[src/rtl/alu_ex_stage_if.sv]
`default_nettype none
// ============================================================================
// Module   : alu_ex_stage_if
// Purpose  : Operand/result handshake bundle for the ALU execute stage.
//            Upstream side: in_valid/in_ready with in_op, in_a, in_b, in_rd.
//            Downstream side: out_valid/out_ready with out_result, out_rd,
//            out_illegal.
//            master modport : issuer/consumer (drives operands and out_ready)
//            slave modport  : the execute stage
// Revision : 1.0 - initial release
// ============================================================================
interface alu_ex_stage_if;
    logic        in_valid;
    logic        in_ready;
    logic [3:0]  in_op;
    logic [31:0] in_a;
    logic [31:0] in_b;
    logic [3:0]  in_rd;
    logic        out_valid;
    logic        out_ready;
    logic [31:0] out_result;
    logic [3:0]  out_rd;
    logic        out_illegal;

    modport master (
        output in_valid, in_op, in_a, in_b, in_rd, out_ready,
        input  in_ready, out_valid, out_result, out_rd, out_illegal
    );

    modport slave (
        input  in_valid, in_op, in_a, in_b, in_rd, out_ready,
        output in_ready, out_valid, out_result, out_rd, out_illegal
    );
endinterface
`default_nettype wire

[src/rtl/alu_ex_stage.sv]
`default_nettype none
// ============================================================================
// Module   : alu_ex_stage
// Purpose  : Single-issue ALU execute stage. Single-cycle ops (ADD, SUB, AND,
//            OR, XOR, SLT, SLTU) load the output register on the accept edge.
//            MUL runs a 32-iteration shift-add multiplier and writes back the
//            low 32 bits of the product. Ops 8-15 return 0 with out_illegal.
// Ports    : clk   - rising-edge clock
//            rst_n - asynchronous active-low reset
//            bus   - alu_ex_stage_if.slave (operand in / result out handshake)
//            busy  - high while a multiply is in flight (FSM not idle)
// Revision : 1.0 - initial release
// ============================================================================
module alu_ex_stage (
    input  logic          clk,
    input  logic          rst_n,
    alu_ex_stage_if.slave bus,
    output logic          busy
);

    localparam logic [3:0] c_OP_ADD  = 4'd0;
    localparam logic [3:0] c_OP_SUB  = 4'd1;
    localparam logic [3:0] c_OP_AND  = 4'd2;
    localparam logic [3:0] c_OP_OR   = 4'd3;
    localparam logic [3:0] c_OP_XOR  = 4'd4;
    localparam logic [3:0] c_OP_SLT  = 4'd5;
    localparam logic [3:0] c_OP_SLTU = 4'd6;
    localparam logic [3:0] c_OP_MUL  = 4'd7;

    typedef enum logic [1:0] {
        ST_IDLE   = 2'd0,
        ST_MUL    = 2'd1,
        ST_MUL_WB = 2'd2
    } state_t;

    state_t      r_state;
    state_t      w_state_nxt;

    logic        r_out_valid;
    logic [31:0] r_out_result;
    logic [3:0]  r_out_rd;
    logic        r_out_illegal;

    logic [31:0] r_mcand;
    logic [31:0] r_mplier;
    logic [31:0] r_acc;
    logic [4:0]  r_count;
    logic [3:0]  r_mul_rd;

    logic        w_out_free;
    logic        w_in_ready;
    logic        w_accept;
    logic        w_is_mul;
    logic        w_load_alu;
    logic        w_load_mul;
    logic [32:0] w_sub;
    logic [31:0] w_alu_result;
    logic        w_alu_illegal;

    // Output register can take new data when empty or being drained this edge.
    assign w_out_free = !r_out_valid || bus.out_ready;
    assign w_in_ready = rst_n && (r_state == ST_IDLE) && w_out_free;
    assign w_accept   = bus.in_valid && w_in_ready;
    assign w_is_mul   = (bus.in_op == c_OP_MUL);
    assign w_load_alu = w_accept && !w_is_mul;
    // Accept only happens in IDLE, so the two load sources never collide.
    assign w_load_mul = (r_state == ST_MUL_WB) && w_out_free;

    // a + ~b + 1 with the carry kept: bit 32 is the no-borrow flag for SLTU.
    assign w_sub = {1'b0, bus.in_a} + {1'b0, ~bus.in_b} + 33'd1;

    always_comb begin
        w_alu_result  = 32'd0;
        w_alu_illegal = 1'b0;
        case (bus.in_op)
            c_OP_ADD:  w_alu_result = bus.in_a + bus.in_b;
            c_OP_SUB:  w_alu_result = w_sub[31:0];
            c_OP_AND:  w_alu_result = bus.in_a & bus.in_b;
            c_OP_OR:   w_alu_result = bus.in_a | bus.in_b;
            c_OP_XOR:  w_alu_result = bus.in_a ^ bus.in_b;
            // Differing signs: the negative operand is the smaller one.
            c_OP_SLT:  w_alu_result = {31'd0, (bus.in_a[31] != bus.in_b[31]) ?
                                               bus.in_a[31] : w_sub[31]};
            c_OP_SLTU: w_alu_result = {31'd0, !w_sub[32]};
            c_OP_MUL:  w_alu_result = 32'd0;
            default:   w_alu_illegal = 1'b1;
        endcase
    end

    // ------------------------------------------------------------------
    // FSM
    // ------------------------------------------------------------------
    always_ff @(posedge clk or negedge rst_n) begin
        if (!rst_n) begin
            r_state <= ST_IDLE;
        end else begin
            r_state <= w_state_nxt;
        end
    end

    always_comb begin
        w_state_nxt = r_state;
        case (r_state)
            ST_IDLE:   if (w_accept && w_is_mul) w_state_nxt = ST_MUL;
            ST_MUL:    if (r_count == 5'd31)     w_state_nxt = ST_MUL_WB;
            ST_MUL_WB: if (w_out_free)           w_state_nxt = ST_IDLE;
            default:                             w_state_nxt = ST_IDLE;
        endcase
    end

    // ------------------------------------------------------------------
    // Shift-add multiplier: one multiplier bit per cycle, 32 cycles.
    // ------------------------------------------------------------------
    always_ff @(posedge clk or negedge rst_n) begin
        if (!rst_n) begin
            r_mcand  <= 32'd0;
            r_mplier <= 32'd0;
            r_acc    <= 32'd0;
            r_count  <= 5'd0;
            r_mul_rd <= 4'd0;
        end else if (w_accept && w_is_mul) begin
            r_mcand  <= bus.in_a;
            r_mplier <= bus.in_b;
            r_acc    <= 32'd0;
            r_count  <= 5'd0;
            r_mul_rd <= bus.in_rd;
        end else if (r_state == ST_MUL) begin
            if (r_mplier[0]) begin
                r_acc <= r_acc + r_mcand;
            end
            r_mcand  <= {r_mcand[30:0], 1'b0};
            r_mplier <= {1'b0, r_mplier[31:1]};
            r_count  <= r_count + 5'd1;
        end
    end

    // ------------------------------------------------------------------
    // Output register: load wins over drain so a simultaneous drain+load
    // keeps out_valid high with the new data.
    // ------------------------------------------------------------------
    always_ff @(posedge clk or negedge rst_n) begin
        if (!rst_n) begin
            r_out_valid   <= 1'b0;
            r_out_result  <= 32'd0;
            r_out_rd      <= 4'd0;
            r_out_illegal <= 1'b0;
        end else if (w_load_alu) begin
            r_out_valid   <= 1'b1;
            r_out_result  <= w_alu_result;
            r_out_rd      <= bus.in_rd;
            r_out_illegal <= w_alu_illegal;
        end else if (w_load_mul) begin
            r_out_valid   <= 1'b1;
            r_out_result  <= r_acc;
            r_out_rd      <= r_mul_rd;
            r_out_illegal <= 1'b0;
        end else if (bus.out_ready) begin
            r_out_valid   <= 1'b0;
        end
    end

    assign bus.in_ready    = w_in_ready;
    assign bus.out_valid   = r_out_valid;
    assign bus.out_result  = r_out_result;
    assign bus.out_rd      = r_out_rd;
    assign bus.out_illegal = r_out_illegal;
    assign busy            = (r_state != ST_IDLE);

endmodule
`default_nettype wire

[src/flat_wrapper.sv]
// flat-port wrapper written by rule: the top's interface ports become plain ports
module alu_ex_stage_flat 
  (clk, rst_n, busy, bus_in_valid, bus_in_op, bus_in_a, bus_in_b, bus_in_rd, bus_out_ready, bus_in_ready, bus_out_valid, bus_out_result, bus_out_rd, bus_out_illegal);
  alu_ex_stage_if bus_i ();
  input  logic clk;
  input  logic rst_n;
  output logic busy;
  input wire logic [$bits(bus_i.in_valid)-1:0] bus_in_valid;
  input wire logic [$bits(bus_i.in_op)-1:0] bus_in_op;
  input wire logic [$bits(bus_i.in_a)-1:0] bus_in_a;
  input wire logic [$bits(bus_i.in_b)-1:0] bus_in_b;
  input wire logic [$bits(bus_i.in_rd)-1:0] bus_in_rd;
  input wire logic [$bits(bus_i.out_ready)-1:0] bus_out_ready;
  output wire logic [$bits(bus_i.in_ready)-1:0] bus_in_ready;
  output wire logic [$bits(bus_i.out_valid)-1:0] bus_out_valid;
  output wire logic [$bits(bus_i.out_result)-1:0] bus_out_result;
  output wire logic [$bits(bus_i.out_rd)-1:0] bus_out_rd;
  output wire logic [$bits(bus_i.out_illegal)-1:0] bus_out_illegal;
  assign bus_i.in_valid = bus_in_valid;
  assign bus_i.in_op = bus_in_op;
  assign bus_i.in_a = bus_in_a;
  assign bus_i.in_b = bus_in_b;
  assign bus_i.in_rd = bus_in_rd;
  assign bus_i.out_ready = bus_out_ready;
  assign bus_in_ready = bus_i.in_ready;
  assign bus_out_valid = bus_i.out_valid;
  assign bus_out_result = bus_i.out_result;
  assign bus_out_rd = bus_i.out_rd;
  assign bus_out_illegal = bus_i.out_illegal;
  alu_ex_stage u_core (.clk(clk), .rst_n(rst_n), .bus(bus_i), .busy(busy));
endmodule
[config.mk]
export PLATFORM = ihp-sg13g2
export DESIGN_NAME = alu_ex_stage_flat
export DESIGN_NICKNAME = d
export VERILOG_FILES = /design/src/rtl/alu_ex_stage_if.sv /design/src/rtl/alu_ex_stage.sv /design/src/flat_wrapper.sv
export SDC_FILE = /design/constraint.sdc
export NUM_CORES = 1
export LEC_CHECK = 0
export BUFFER_PORTS_ARGS = -buffer_cell sg13g2_buf_2
export CAP_MARGIN = 20
export CORE_AREA = 20 20 234 237
export CTS_CLUSTER_DIAMETER = 30
export DETAILED_ROUTE_END_ITERATION = 6
export DIE_AREA = 0 0 254 257
export PLACE_DENSITY = 0.74
export SLEW_MARGIN = 40
export SYNTH_ARGS = -nofsm -noshare
export SYNTH_HDL_FRONTEND = slang
export SYNTH_SLANG_ARGS = --single-unit
[constraint.sdc]
create_clock -name clk -period 3.39 [get_ports clk]
set_input_delay 0.678 -clock clk [delete_from_list [all_inputs] [get_ports clk]]
set_output_delay 0.678 -clock clk [all_outputs]
set_load 0.005 [all_outputs]
Word level (Yosys, flattened, before mapping). Cells that the tools add are included.

Register bits after elaboration: 145. Output and inout bits: 40.

$add $sub $neg: 5. Equal/unequal tests: 14. Mux-type cells: 25. Bitwise operators: 4. Reductions and logical operators: 20.

Operators with widths (count): 32-bit two-way mux (9); 32-bit case mux with 7 select lines (1); 32-bit adder (2); 32-bit by 32-bit adder with 33-bit output (1); 33-bit by 1-bit adder with 33-bit output (second input constant) (1); 32-bit bitwise AND (1); 32-bit inverter (1); 32-bit bitwise OR (1); 32-bit bitwise XOR (1); 4-bit by 3-bit == test with 1-bit output (second input constant) (4); 5-bit two-way mux (2); 4-bit by 2-bit == test with 1-bit output (second input constant) (2); 4-bit two-way mux (2); 2-bit nonzero test (4); 8-bit OR reduction (1); 1-bit two-way mux (7); 1-bit logical AND (6); 2-bit two-way mux (3); 2-bit case mux with 3 select lines (1); 5-bit by 1-bit adder with 5-bit output (second input constant) (1); 5-bit == test (second input constant) (1); 4-bit by 1-bit == test with 1-bit output (second input constant) (1); 4-bit logical NOT (1); 2-bit by 1-bit != test with 1-bit output (second input constant) (2); 10 further kinds (12).

Longest topological paths before layout. Gate-level depths: netlist of run 1.

Depth in word-level cells: 7. Depth in mapped cells: 22.

Worst setup path before layout of run 1. Ideal clock, no wire load.

Path type: input -> register. Start point: input port bus_in_b[0]. End point: register u_core.r_out_result[30], in the netlist u_core.bus.out_result[30]. Library setup time: 0.129 ns. Arrival: 3.085 ns. Data required time: 3.261 ns. Setup slack: 0.176 ns. Stages: 22. Cell sequence: buf_2 > a21oi_1 > o21ai_1 > buf_2 > a221oi_1 > o21ai_1 > a221oi_1 > buf_1 > nor4_1 > nor4_1 > nor4_1 > nor3_2 > a21oi_1 > nor3_2 > a221oi_1 > nand3b_1 > buf_2 > a21o_1 > o21ai_1 > xnor2_1 > a221oi_1 > a21oi_1.

Word-level cells in the longest chain between the ends: 5.

RTL lines: start: declaration (RTL line flat_wrapper.sv:11) `input wire logic [$bits(bus_i.in_b)-1:0] bus_in_b;`; 32-bit inverter (RTL line alu_ex_stage.sv:70) `assign w_sub = {1'b0, bus.in_a} + {1'b0, ~bus.in_b} + 33'd1;`; 32-bit by 32-bit adder with 33-bit output (RTL line alu_ex_stage.sv:70); 33-bit by 1-bit adder with 33-bit output (RTL line alu_ex_stage.sv:70); 32-bit case mux with 7 select lines (*) (RTL line alu_ex_stage.sv:75) `case (bus.in_op)`; 32-bit two-way mux (*) (RTL line alu_ex_stage.sv:147) `end else if (w_load_alu) begin`; end signal: assignment (RTL line alu_ex_stage.sv:149) `r_out_result <= w_alu_result;`; end signal: assignment (RTL line alu_ex_stage.sv:154) `r_out_result <= r_acc;`; end: declaration (RTL line alu_ex_stage.sv:40) `logic [31:0] r_out_result;`.

Every way passes the cells marked *; elsewhere a longest branch is shown, timed or not. A chain may end at the register's enable or synchronous reset.

Worst setup path after layout of run 1.
Start point: input port bus_in_b[0]. End point: register u_core.r_out_result[21], in the netlist u_core.bus.out_result[21].

The elaborated chain is that of the path after synthesis.

==> flow_summary.ini, run 1 <==
[sta]
min_period_ps = 3147
clock_skew_ps = 9.067
fin_tns_setup_ps = 0
fin_crit_sh_pct = 92.84
rsz0062_at_grt = yes
slew-limit-headroom_pct = 81.91
setup_viol = 0
hold_ws_ps = 283.4
drv_fanout = 1
hold_violations = 0
fmax_ghz = 0.3177
worstMarginPinSlew_ps = 453.7
slew_viol_final = 0

[power]
powerDensity_nw_per_um2 = 314.4
p_leak_nw = 1397
total_power_mw = 7.785
irDropWorstVdd_mv = 5.788

[floorplanning]
core_area_um2 = 45210
ioPinCount = 116
die_y_um = 257
row_count = 56
die_x_um = 254
die_area_um2 = 65280
n_tap_cell = 0
start_util_pct = 49.72

[clock_tree]
clk_pin_slew_ps = 30
cts_inserted_buffers = 49
root_buffer = buf_8
clock_latency_ps = 370
htreeDepth = 5
clock_path_buffers = 3
clock_sinks = 145
cts_tree = done

[grt]
grt_overflow = 0
grt_pass1_wl_um = 84210
grt_max_degree = 17
first_global_vias = 12610
grt_usage_pct = 10.86
grt_antenna_before_repair = 0

[worst_setup_path]
critPathKind = in -> reg
worstPathCellList = buf_2 > buf_1 > nand2b_2 > o21ai_1 > nand3_1 > nand4_1 > a21oi_1 > or4_1 > nand4_1 > a221oi_1 > nor3_1 > a21oi_1 > nor3_1 > o21ai_1 > or2_1 > a221oi_1 > nor2_1 > a221oi_1 > or3_1 > nand4_1
cp_max_fo = 6
crit_path_max_incr_delay_ps = 250
slowest_stage = or4_1
critPathLaunch = bus_in_b[0]
path_buf_inv = 2
r2r-start = u_core.r_mcand[3]
arrival_ps = 3380
crit_family = simple AND/OR/NAND/NOR gates
start_kind = input pin
endpoint_kind = register
required_ps = 3620

[drt]
route.metal3.wl_um = 25180
drt_iter0_drc = 1017
route.detailed.drc = 0
avgViaCountPerCell = 6.695
wl_metal2_um = 26330
drt-total-wl_um = 54650
wl_metal4_um = 3047
drtAntennaViolNets = 0
firstDrtPassIters = 5
dr_total_vias = 13129
wl_per_cell_um = 27.87

[synth]
synth.area.top_cells = dfrbpq_1 (32%), o21ai_1 (8.2%), nand2_1 (7.6%)
synth_area_per_cell_um2 = 12.36
synth-seq-cells = 145
yosysTopAreaCellShare_pct = 31.60
ys_types = 32
synth_area_um2 = 22480
ys_seq_area_share_pct = 31.60
synthesis.nets = 1895
synthCells = 1819
ys_warn_count = 1
yosysTopAreaCell = dfrbpq_1

[finish]
area_growth_syn_to_layout_pct = 10.16
n_fill_cell = 2646
drive_gt1_share_pct = 8.924
fin_util_pct = 54.78
fin_cells = 1961
register_area_um2 = 7103
diodes = 0
layout.nets = 2024
multiInputGateArea_um2 = 13060

[flow_run]
maxCapViolations = 0

[placement]
dp.cells = 1895
portBuffers = 115
dp_hpwl_um = 44130
gp_congestion = 0.5133

[hold_path]
min-delay-start = u_core.bus.out_result[6]
hold_class = reg -> reg

[status]
violations = max-fanout violations
status = complete, but fails checks
## cell families after synthesis
kind of cell	count (synthesis)	share of synthesized area, %
muxes	14	1.219
and+or+nand+nor	686	25.60
buffers and inverters	329	10.48
xor gates and xnor gates	96	6.199
DFF	145	31.60
AOI/OAI and AO/OA	549	24.90
## metal layers
| metal | GRT usage [%] | vias up | share of wire [%] |
|---|---|---|---|
| Metal5 | 0 | - | 0.16 |
| Metal4 | 0.3024 | 8 | 5.6 |
| Metal3 | 17.86 | 517 | 46 |
| Metal2 | 26.23 | 6045 | 48 |
| Metal1 | - | 6559 | - |
## report_power, final
part | switching [mW] | total (mW) | internal, mW
sequential | 0.446 | 3.72 | 3.27
combinational | 1.14 | 2.01 | 0.874
clock | 0.641 | 2.05 | 1.41
## cells in the mapped netlist
| library cell | count |
|---|---|
| nand2_1 | 235 |
| buf_1 | 213 |
| o21ai_1 | 204 |
| a21oi_1 | 171 |
| nor2_1 | 148 |
| dfrbpq_1 | 145 |
| inv_1 | 86 |
| a22oi_1 | 76 |
| a221oi_1 | 70 |
| nor2b_1 | 58 |
| xnor2_1 | 48 |
| xor2_1 | 48 |
| and2_1 | 42 |
| nand2b_1 | 42 |
| nand3_1 | 39 |
| nor3_1 | 30 |
| a21o_1 | 28 |
| buf_2 | 24 |
| or2_1 | 21 |
| nand4_1 | 20 |
| mux2_1 | 13 |
| nor4_1 | 12 |
| and3_1 | 11 |
| or3_1 | 9 |
| nand3b_1 | 6 |
| or4_1 | 6 |
| and4_1 | 4 |
| buf_8 | 4 |
| buf_4 | 2 |
| nor3_2 | 2 |
| mux4_1 | 1 |
| nand2b_2 | 1 |
## tightest hold or removal path: stages (launching register included)
cell,delay [ps]
dfrbpq_1,180
nand2_1,40
o21ai_1,40
## path summary, 6_finish.rpt
check | slack [ps] | cells after the start | to
max in group asynchronous | 1650 | 6 | u_core.bus.out_result[28]
setup reg to reg | 250 | 19 | u_core.r_acc[31]
hold reg to reg | 280 | 2 | u_core.bus.out_result[6]
min in group asynchronous | 570 | 1 | u_core.bus.out_result[6]
hold / removal | 280 | 2 | u_core.bus.out_result[6]
setup / recovery | 240 | 20 | u_core.bus.out_result[21]
## cell type report
class / instances / share of cell area [%]
clock buffer: 49 / 6.073
clock inverter: 15 / 0.3297
inverter: 86 / 1.890
multi-input combinational: 1345 / 52.75
sequential: 145 / 28.68
timing repair buffer: 321 / 10.28
## through the flow
step	worst slack, ps	area [um2]
3_3_place_gp	-6.378	23120
6_report	242.9	24770
5_1_grt	-58.15	24770
4_1_cts	207.4	24710
3_5_place_dp	-105.5	23120
2_1_floorplan	176.2	22480
## sequential cells by signal, indices dropped and copies added (netlist names)
register                count
u_core.bus.out_illegal      1
u_core.bus.out_valid        1
u_core.bus.out_result      32
u_core.r_mplier            32
u_core.r_count              5
u_core.bus.out_rd           4
u_core.r_mul_rd             4
u_core.r_acc               32
u_core.r_state              2
u_core.r_mcand             32
## repair_timing
action                     CTS  global route
setup buffers                0             2
setup endpoints to repair    0             4
hold buffers                 0             0
resized for setup            0             4
## layout by cell type (no fill, tap or decap), types with 48 or more instances in the layout
master / synthesis / final
xnor2_1: 48 / 48
dfrbpq_1: 145 / 145
buf_1: 213 / 202
xor2_1: 48 / 48
a22oi_1: 76 / 76
inv_1: 86 / 101
nand2_1: 235 / 235
a221oi_1: 70 / 70
a21oi_1: 171 / 171
o21ai_1: 204 / 204
nor2b_1: 58 / 58
buf_2: 24 / 119
nor2_1: 148 / 148
Note: power is estimated with default switching activity, not from simulation.
==> inputs of run 2 (changes only) <==
Settings changed: PLACE_DENSITY 0.74 to 0.71.
Clock period 3.39 ns to 3.7 ns, I/O delays scaled along.
==> flow_summary.ini, run 2 (synthesis gave the netlist of run 1 again) <==
[grt]
grt_usage_pct = 10.77
grt_pass1_wl_um = 83070
grt_overflow = 0
grt_antenna_before_repair = 0
grt_max_degree = 17
first_global_vias = 12549

[clock_tree]
root_buffer = buf_8
cts_inserted_buffers = 49
cts_tree = done
clock_path_buffers = 3
clk_pin_slew_ps = 20
htreeDepth = 5
clock_sinks = 145
clock_latency_ps = 370

[drt]
drt_iter0_drc = 970
avgViaCountPerCell = 6.781
drtAntennaViolNets = 0
drt-total-wl_um = 54110
firstDrtPassIters = 5
route.detailed.drc = 0
dr_total_vias = 12979
wl_per_cell_um = 28.27

[status]
status = complete, but fails checks
violations = max-fanout violations

[sta]
fin_tns_setup_ps = 0
slew-limit-headroom_pct = 77.04
clock_skew_ps = 8.876
fin_ws_ps = 315.1
worstMarginPinSlew_ps = 575.7
fmax_ghz = 0.2954
min_period_ps = 3385
fin_crit_sh_pct = 91.48
slew_viol_final = 0
drv_fanout = 1
hold_violations = 0
setup_viol = 0
rsz0062_at_grt = no

[hold_path]
min-delay-start = u_core.bus.out_result[6]
hold_class = reg -> reg
holdPathStages = 2
worstHoldEndpoint = u_core.bus.out_result[6]

[floorplanning]
row_count = 56
core_area_um2 = 45210
die_x_um = 254
n_tap_cell = 0
die_area_um2 = 65280
ioPinCount = 116
start_util_pct = 49.72
die_y_um = 257

[finish]
layout.nets = 1977
final_common_cell = nand2_1
diodes = 0
n_fill_cell = 2643
multiInputGateArea_um2 = 13030
drive_gt1_share_pct = 8.882
final_cell_mix = nand2_1 (235), o21ai_1 (204), a21oi_1 (171), buf_1 (157), nor2_1 (148)
area_growth_syn_to_layout_pct = 8.498
register_area_um2 = 7103

[worst_setup_path]
path_buf_inv = 2
worstPathCellList = buf_2 > a21oi_1 > o21ai_1 > a221oi_1 > buf_2 > o21ai_1 > a221oi_1 > nor4_1 > nor4_1 > nor4_1 > nor3_2 > a21oi_1 > nor3_2 > a221oi_1 > nand3b_1 > a21o_1 > o21ai_1 > xnor2_1 > a221oi_1 > a21oi_1
endpoint_kind = register
r2r-start = u_core.r_mcand[3]
cp_max_fo = 8
timing.rr.end = u_core.r_acc[31]
crit_family = compound AO/OA/AOI/OAI gates
required_ps = 3940
ff2ff_path_depth = 18
critPathLaunch = bus_in_b[0]
rrSetupSlack_ps = 480
crit_top_cell = a221oi_1
arrival_ps = 3630
critPathKind = in -> reg
start_kind = input pin
slowest_stage = nor4_1
crit_path_max_incr_delay_ps = 290

[power]
p_leak_nw = 1426
irDropWorstVdd_mv = 4.655
powerDensity_nw_per_um2 = 292.0

[placement]
dp_hpwl_um = 43440
portBuffers = 115
dp_slack_ps = -108.6
gp_congestion = 0.5398

[flow_run]
maxCapViolations = 0
run 2: cell count changes in the layout (fill, tap and decap cells not counted):
cell    delta
nor4_1     +2
nor3_1     +1
nor4_2     -2
buf_1     -45
nor3_2     -1
buf_2      -2
run 2: power by group:
part,internal [mW],switching [mW]
logic,0.783,1.04
clock network,1.29,0.607
registers,3.00,0.403
run 2: worst max path at each step:
stage	end	slack (ps)	depth (start not counted)
2_1_floorplan	u_core.bus.out_result[30]	420	22
3_3_place_gp	u_core.bus.out_result[30]	6	19
3_5_place_dp	u_core.bus.out_result[30]	-110	19
4_1_cts	u_core.bus.out_result[30]	270	19
5_1_grt	u_core.bus.out_result[30]	50	20
6_report	u_core.bus.out_result[30]	320	20
run 2: repair_timing:
item	CTS	global route
setup buffers	0	2
hold buffers	0	0
setup endpoints to repair	0	1
resized for setup	0	1
run 2: through the flow:
step	util [%]	area, um2	total power, mW	cells	hold slack, ps
floorplan	-	22480	4.706	1819	266.4
global placement	50.38	22780	5.143	1848	273.8
detailed placement	50.38	22780	5.203	1848	278.0
CTS	53.89	24370	7.108	1912	285.4
global route	53.95	24390	7.477	1914	301.4
finish	53.95	24390	7.123	1914	283.3
run 2: tightest hold or removal path, cell delays in order, from the launching register on:
cell and delay [ps]:
dfrbpq_1 170, nand2_1 40, o21ai_1 40
run 2: area by class of cell:
| cell class | instances | area share (%) |
|---|---|---|
| clock buffers | 49 | 6.166 |
| repair buffers | 274 | 9.023 |
| flip-flops and latches | 145 | 29.12 |
| multi-input cells | 1345 | 53.44 |
| clock inverters | 15 | 0.3347 |
| inverters | 86 | 1.919 |
run 2: per-layer routing:
| layer | vias up | GRT usage [%] | wire [um] |
|---|---|---|---|
| Metal5 | - | 0 | 43 |
| Metal4 | 10 | 0.2352 | 2503 |
| Metal3 | 496 | 18.14 | 25240 |
| Metal2 | 6010 | 25.50 | 26330 |
| Metal1 | 6463 | - | - |
